===== src/rtl/seq_multiplier.sv =====
`default_nettype none
// ============================================================================
// Module  : seq_multiplier
// Brief   : Shift-and-add sequential multiplier, start/done handshake.
// Revision: 1.0 - initial release
// ============================================================================
module seq_multiplier #(
    parameter int WIDTH  = 4,
    parameter bit SIGNED = 1'b0
) (
    input  logic                 clk,
    input  logic                 rst_n,
    input  logic                 start,
    input  logic [WIDTH-1:0]     a,
    input  logic [WIDTH-1:0]     b,
    output logic                 busy,
    output logic                 done,
    output logic [2*WIDTH-1:0]   product
);

    localparam int PW = 2 * WIDTH;
    localparam int CW = $clog2(WIDTH + 1);

    typedef enum logic [1:0] {
        IDLE = 2'd0,
        RUN  = 2'd1,
        DONE = 2'd2
    } state_t;

    state_t           state_q, state_d;
    logic [PW-1:0]    mcand_q, mcand_d;
    logic [WIDTH-1:0] mplier_q, mplier_d;
    logic [PW-1:0]    acc_q, acc_d;
    logic [CW-1:0]    count_q, count_d;
    logic             neg_q, neg_d;
    logic [PW-1:0]    product_q, product_d;
    logic             busy_q, busy_d;
    logic             done_q, done_d;

    logic [WIDTH-1:0] a_mag;
    logic [WIDTH-1:0] b_mag;
    logic             neg_in;

    // The most negative operand negates to itself, which is its exact magnitude as unsigned.
    generate
        if (SIGNED) begin : g_signed
            assign a_mag  = a[WIDTH-1] ? (-a) : a;
            assign b_mag  = b[WIDTH-1] ? (-b) : b;
            assign neg_in = a[WIDTH-1] ^ b[WIDTH-1];
        end else begin : g_unsigned
            assign a_mag  = a;
            assign b_mag  = b;
            assign neg_in = 1'b0;
        end
    endgenerate

    always_comb begin
        state_d   = state_q;
        mcand_d   = mcand_q;
        mplier_d  = mplier_q;
        acc_d     = acc_q;
        count_d   = count_q;
        neg_d     = neg_q;
        product_d = product_q;
        busy_d    = 1'b0;
        done_d    = 1'b0;

        case (state_q)
            IDLE, DONE: begin
                if (start) begin
                    state_d  = RUN;
                    busy_d   = 1'b1;
                    mcand_d  = {{WIDTH{1'b0}}, a_mag};
                    mplier_d = b_mag;
                    acc_d    = '0;
                    count_d  = CW'(WIDTH);
                    neg_d    = neg_in;
                end else begin
                    state_d = IDLE;
                end
            end
            RUN: begin
                busy_d = 1'b1;
                if (mplier_q[0]) begin
                    acc_d = acc_q + mcand_q;
                end
                mcand_d  = mcand_q << 1;
                mplier_d = mplier_q >> 1;
                count_d  = count_q - CW'(1);
                if (count_q == CW'(1)) begin
                    state_d   = DONE;
                    busy_d    = 1'b0;
                    done_d    = 1'b1;
                    product_d = neg_q ? (-acc_d) : acc_d;
                end
            end
            default: state_d = IDLE;
        endcase
    end

    always_ff @(posedge clk or negedge rst_n) begin
        if (!rst_n) begin
            state_q   <= IDLE;
            mcand_q   <= '0;
            mplier_q  <= '0;
            acc_q     <= '0;
            count_q   <= '0;
            neg_q     <= 1'b0;
            product_q <= '0;
            busy_q    <= 1'b0;
            done_q    <= 1'b0;
        end else begin
            state_q   <= state_d;
            mcand_q   <= mcand_d;
            mplier_q  <= mplier_d;
            acc_q     <= acc_d;
            count_q   <= count_d;
            neg_q     <= neg_d;
            product_q <= product_d;
            busy_q    <= busy_d;
            done_q    <= done_d;
        end
    end

    assign busy    = busy_q;
    assign done    = done_q;
    assign product = product_q;

endmodule
`default_nettype wire


===== config.mk =====
export PLATFORM = asap7
export DESIGN_NAME = seq_multiplier
export DESIGN_NICKNAME = d
export VERILOG_FILES = /design/src/rtl/seq_multiplier.sv
export SDC_FILE = /design/constraint.sdc
export NUM_CORES = 1
export LEC_CHECK = 0
export ABC_CLOCK_PERIOD_IN_PS = 380
export BUFFER_PORTS_ARGS = -buffer_cell BUFx2_ASAP7_75t_R
export CORE_MARGIN = 1.5
export CORE_UTILIZATION = 50
export CORNER = TC
export DETAILED_ROUTE_END_ITERATION = 6
export GPL_ROUTABILITY_DRIVEN = 0
export PLACE_DENSITY = 0.71
export SLEW_MARGIN = 10
export SYNTH_ARGS = -nofsm -noshare
export SYNTH_HDL_FRONTEND = slang
export SYNTH_SLANG_ARGS = --single-unit

===== constraint.sdc =====
# times in ps, capacitances in fF
create_clock -name clk -period 380 [get_ports clk]
set_input_delay 76 -clock clk [delete_from_list [all_inputs] [get_ports clk]]
set_output_delay 76 -clock clk [all_outputs]
set_load 5 [all_outputs]

==> results of run 1 <==
metrics by stage:
stage | instance area, sq um | cells | setup WS [ps] | power (mW)
2_1_floorplan | 33.0 | 250 | 80.1 | 0.542
4_1_cts | 35.7 | 323 | 62.5 | 0.642
3_5_place_dp | 34.9 | 315 | 68.9 | 0.575
3_3_place_gp | 34.9 | 315 | 71.2 | 0.571
5_1_grt | 35.7 | 323 | 52.3 | 0.666
6_report | 35.7 | 323 | 62.3 | 0.640
per-layer routing:
layer	global-route usage, %	wire length, um	part of all wire, %	vias up
M1	-	-	-	799
M2	13.1	224	41	1163
M3	11.4	267	48	90
M4	2.12	49	8.9	12
M5	1.33	8	1.5	0
M6	0	0	0	0
M7	0	0	0	-
critical path: cells and delay by family, from the launching register on:
kind                     cells  cell delay (ps)
flip-flops                   1               81
AO/OA/AOI/OAI                2               65
adder cells (fa/ha/maj)      2               65
AND/OR/NAND/NOR              2               62
XOR/XNOR                     1               39
how the worst max path moves through the flow:
stage | cells past startpoint | slack, ps | end
2_1_floorplan | 7 | 80 | product[4]
3_3_place_gp | 7 | 71 | product[4]
3_5_place_dp | 7 | 69 | product[4]
4_1_cts | 7 | 62 | product[4]
5_1_grt | 7 | 52 | product[4]
6_report | 7 | 62 | product[4]
final cells by class:
| cell class | count | area (sq um) |
|---|---|---|
| Tap cell | 56 | 1.63 |
| Inverter | 34 | 1.59 |
| Fill cell | 326 | 23.9 |
| Clock buffer | 8 | 0.787 |
| Sequential cell | 35 | 13.3 |
| Timing Repair Buffer | 24 | 1.81 |
| Tie cell | 35 | 1.53 |
| Multi-Input combinational cell | 131 | 15.1 |
flip-flops by register name (all words and copies together) (netlist names):
| signal | flops |
|---|---|
| acc_q | 8 |
| mcand_q | 8 |
| product | 8 |
| mplier_q | 4 |
| count_q | 3 |
| state_q | 2 |
| busy | 1 |
| done | 1 |
cell families (layout without fill, tap and decap cells):
group | Yosys count | count (layout) | synth area share (%)
AO/OA/AOI/OAI | 65 | 65 | 24.9
AND/OR/NAND/NOR | 51 | 51 | 15.3
buffers and inverters | 49 | 66 | 9.94
flip-flops | 35 | 35 | 42.1
XOR/XNOR | 11 | 11 | 5.78
adder cells (fa/ha/maj) | 4 | 4 | 1.90
other | 1 | 35 | 0.139
where the power goes:
part | switching, mW | internal [mW]
logic | 0.197 | 0.158
clock network | 0.0361 | 0.0335
registers | 0.0506 | 0.165
cell usage in the layout, fill, tap and decap left out, types with 2 or more instances in the layout:
cell type and count:
NOR2x1 8, BUFx8 2, AO31x2 2, AO21x1 19, AO32x1 9, XNOR2x1 4, TIEHIx1 35, AND3x1 4
BUFx3 4, OA21x2 3, NAND2x1 9, OR2x2 4, INVx1 32, XOR2x2 5, OA211x2 9, MAJx2 3
NOR3x1 2, OAI21x1 4, AOI22x1 2, OR4x1 3, DFFASRHQNx1 35, AOI211x1 2, BUFx2 26, OAI22x1 7
XNOR2x2 2, AND2x2 9, OR3x1 8
==> impl_metrics.csv, run 1 <==
group,metric,value,unit
floorplan,die_area,120,sq um
logic_synthesis,synth_cell_types,44,
route,drtIter0Drc,47,
clock_tree,cts_setup_buffers,0,
route,drc,0,
power,power.density,17900,nW/um^2
logic_synthesis,postSynth.asyncResetShare,100,%
sta,tns,0,ps
clock_tree,cts.sinks,35,
route,wirelength,551,um
sta,worst_pin_slew,151,ps
logic_synthesis,ys_ff_latch,35,
power,p_leak,22.7,nW
logic_synthesis,synth_seq_area_share,42.1,%
route,wl_per_cell,1.71,um
floorplan,die_y,10.9,um
clock_tree,cts-root-buf,"BUFx2",
clock_tree,ctsHoldBuffers,0,
worst_setup_path,rr_startpoint,"acc_q[0]",
route,via_per_inst,6.39,
worst_setup_path,path_cells,"NOR2x1 > FAx1 > MAJx2 > OAI21x1 > XOR2x2 > OR4x1 > OA211x2",
sta,rsz0062_at_grt,"no",
logic_synthesis,yosys_warnings,1,
hold_path,hold_path.class,"primary input to register",
worst_setup_path,cp-startpoint,"acc_q[0]",
run,maxCapViolCount,0,
floorplan,initial_core_util,52.9,%
worst_setup_path,worstPathRequired,428,ps
route,ant_nets,0,
clock_tree,clk_latency,52,ps
logic_synthesis,synth_top_flop_cell,"DFFASRHQNx1",
hold_path,whs_endpoint,"mplier_q[3]",
hold_path,hold_path.startpoint,"b[3]",
worst_setup_path,reg2reg_to,"product[4]",
logic_synthesis,synth.most_common_cell,"DFFASRHQNx1",
worst_setup_path,cp_max_fo,5,
layout,drive_above_1_share,28.5,%
placement,portBuffers,20,
layout,final_nets,278,
worst_setup_path,start_kind,"register",
logic_synthesis,syn-cell-area,31.5,sq um
logic_synthesis,synth_top_cell_by_area,"DFFASRHQNx1",
clock_tree,cts_buffer_depth,2,
worst_setup_path,slowest_stage,"DFFASRHQNx1",
layout,final_core_util,59.9,%
sta,final_hold_viol_count,0,
clock_tree,tritoncts,"built",
worst_setup_path,r2r_slack,62,ps
logic_synthesis,synth_top_cells_by_count,"DFFASRHQNx1 (35), INVx1 (32), AO21x1 (19)",
floorplan,row_count,28,
global_routing,grt_pass1_wl,910,um
worst_setup_path,arrival,366,ps
logic_synthesis,postSynthAreaPerCell,0.146,sq um
worst_setup_path,r2r_cells,7,
route,vias,2064,
global_routing,grt_usage,5.76,%
global_routing,overflow,0,
worst_setup_path,endpoint_kind,"register",
worst_setup_path,cpPeakStageDelay,81,ps
logic_synthesis,yosys-top-cells-area,"DFFASRHQNx1 (42%), AO21x1 (5.3%), INVx1 (4.4%)",
logic_synthesis,yosysTopAreaCellShare,42.1,%
clock_tree,cts_htree_levels,2,
sta,period_minus_slack,318,ps
outcome,status,"finished, final reports clean",
sta,finClkSkew,4.81,ps
clock_tree,cts.clk_slew.worst_paths,33,ps
worst_setup_path,crit_type,"register to register",
logic_synthesis,synth_cells,216,
sta,max-slew-margin-rel,52.7,%
floorplan,io_pins,21,
sta,slew_violations,0,
layout,diodes,0,
sta,worst_hold_slack,43.2,ps
hold_path,hold_depth,2,
layout,area_growth,13.2,%
global_routing,grt_pass1_vias,1978,
floorplan,die_x,10.9,um
clock_tree,cts_made_buffers,5,
sta,max_freq,3150,MHz
clock_tree,cts_resized,0,
sta,setup_viol,0,
route,drt-pass1-iter-count,3,
sta,period_share,83.6,%
global_routing,grt_start_max_net_pins,36,
floorplan,coreArea,59.6,sq um
power,peakVddDrop,3.27,mV
placement,dp_hpwl,405,um
No activity file was read; power rests on OpenSTA's default activity.
==> run 2: changes to the inputs <==
ABC_CLOCK_PERIOD_IN_PS = 285   (was 380)
PLACE_DENSITY = 0.73   (was 0.71)
clock period = 285 ps   (was 380 ps; I/O delays follow)
==> run 2 against run 1 <==
Against the previous run:
- the run now ends with setup timing unresolved
- global-route usage increased by 0.53 points
- cell area is 6.8% higher
- sequential power is 27% higher
- critical path depth rose by 1
- sequential cell count unchanged
- core utilization increased by 4.1 points
==> impl_metrics.csv, run 2 (synthesized netlist as in run 1, its figures left out) <==
group,metric,value,unit
route,vias,2236,
outcome,status,"complete, but fails checks",
clock_tree,cts.sinks,35,
global_routing,grt_pass1_wl,995,um
sta,period_minus_slack,292,ps
worst_setup_path,endpoint_kind,"register",
sta,finClkSkew,4.79,ps
clock_tree,cts.clk_slew.worst_paths,33,ps
sta,setup_viol,3,
power,peakVddDrop,4.96,mV
layout,layout_common_cells,"DFFASRHQNx1 (35), TIEHIx1 (35), INVx1 (31)",
sta,worst_pin_slew,162,ps
power,power,0.922,mW
worst_setup_path,path_delay_family,"compound AO/OA/AOI/OAI gates",
route,wl_per_cell,1.70,um
layout,final_nets,305,
route,wirelength,595,um
clock_tree,ctsHoldBuffers,0,
sta,max_freq,3430,MHz
sta,final_hold_viol_count,0,
clock_tree,clk_latency,52,ps
global_routing,overflow,0,
layout,final_area,38.1,sq um
route,ant_nets,0,
floorplan,die_x,10.9,um
clock_tree,cts_made_buffers,5,
outcome,violations,"setup timing",
worst_setup_path,slowest_stage,"DFFASRHQNx1",
sta,slew_violations,0,
power,power.density,24200,nW/um^2
floorplan,io_pins,21,
worst_setup_path,cpPeakStageDelay,69,ps
route,via_per_inst,6.39,
layout,drive_above_1_share,35.4,%
clock_tree,cts-root-buf,"BUFx2",
route,drc,0,
layout,layoutNonFillerInstCount,350,
sta,period_share,102,%
floorplan,initial_core_util,52.9,%
sta,fin_ws,-6.65,ps
worst_setup_path,cp_max_fo,4,
worst_setup_path,arrival,338,ps
placement,placed_area,37.0,sq um
clock_tree,cts_htree_levels,2,
global_routing,grt_usage,6.30,%
route,drt-pass1-iter-count,4,
worst_setup_path,path_cells,"NOR2x1 > FAx1 > MAJx2 > OAI21x1 > BUFx3 > OAI22x1 > OR4x1 > OA211x2",
worst_setup_path,path_buf_inv,1,
run,maxCapViolCount,0,
floorplan,coreArea,59.6,sq um
placement,place_inst,338,
worst_setup_path,worstPathRequired,332,ps
sta,rsz0062_at_grt,"yes",
layout,fillers,319,
global_routing,grt_start_max_net_pins,36,
clock_tree,cts_buffer_depth,2,
power,p_leak,26.6,nW
layout,area_growth,20.9,%
floorplan,die_y,10.9,um
layout,diodes,0,
floorplan,row_count,28,
floorplan,die_area,120,sq um
placement,portBuffers,20,
worst_setup_path,crit_type,"register to register",
route,drtIter0Drc,65,
placement,dp_hpwl,443,um
global_routing,grt_pass1_vias,2110,
hold_path,hold_path.class,"primary input to asynchronous set/reset pin",
worst_setup_path,start_kind,"register",
sta,max-slew-margin-rel,49.5,%
clock_tree,tritoncts,"built",
## run 2: cell types whose count changed in the layout (fill, tap and decap cells not counted), sizes merged
| cell | change |
|---|---|
| BUF | +27 |
## run 2: final timing paths
kind,startpoint,endpoint,slack [ps],cells after the start
worst max-delay path,mcand_q[0],product[6],-7,8
worst min-delay path,rst_n,product[2],23,1
worst max register to register,mcand_q[0],product[6],-7,8
worst min register to register,mcand_q[7],mcand_q[7],60,1
max in group asynchronous,rst_n,mcand_q[4],218,1
min in group clk,a[3],mcand_q[3],23,2
## run 2: layout make-up
cell class / count / area (sq um) / share of cell area [%]
tie cells: 35 / 1.53 / 4.02
multi-input cells: 131 / 15.1 / 39.6
well taps: 56 / 1.63 / 4.28
inverters: 34 / 1.60 / 4.21
clock buffers: 8 / 0.714 / 1.87
flip-flops and latches: 35 / 13.3 / 34.8
repair buffers: 51 / 4.29 / 11.2
## run 2: per-layer routing
layer	vias up	track usage [%]	wire, um
M7	-	0	0
M6	0	0	0
M5	0	1.43	10
M4	15	2.05	53
M3	116	13.1	305
M2	1252	13.8	226
M1	853	-	-
## run 2: per-stage QoR
step                worst slack, ps  hold slack (ps)  util (%)  setup TNS [ps]
finish                        -6.65             23.3      64.0           -12.7
global route                  -18.0             20.5      64.0           -61.7
CTS                           -8.82             22.5      63.5           -17.5
detailed placement            -7.16             62.1      62.2           -13.3
global placement              -4.63             61.7      62.2           -9.15
floorplan                     -11.5             35.8         -           -14.6
## run 2: report_power, final
group          leakage [nW]  total [mW]  switching [mW]  internal [mW]
clock                 0.784      0.0861          0.0467         0.0393
sequential             5.77       0.273          0.0539          0.219
combinational          20.1       0.562           0.296          0.267
total                  26.6       0.922           0.396          0.525
## run 2: timing repair
action	4_1_cts	5_1_grt
setup buffers	1	3
resized for setup	1	0
pin swaps	5	5
setup endpoints to repair	6	10
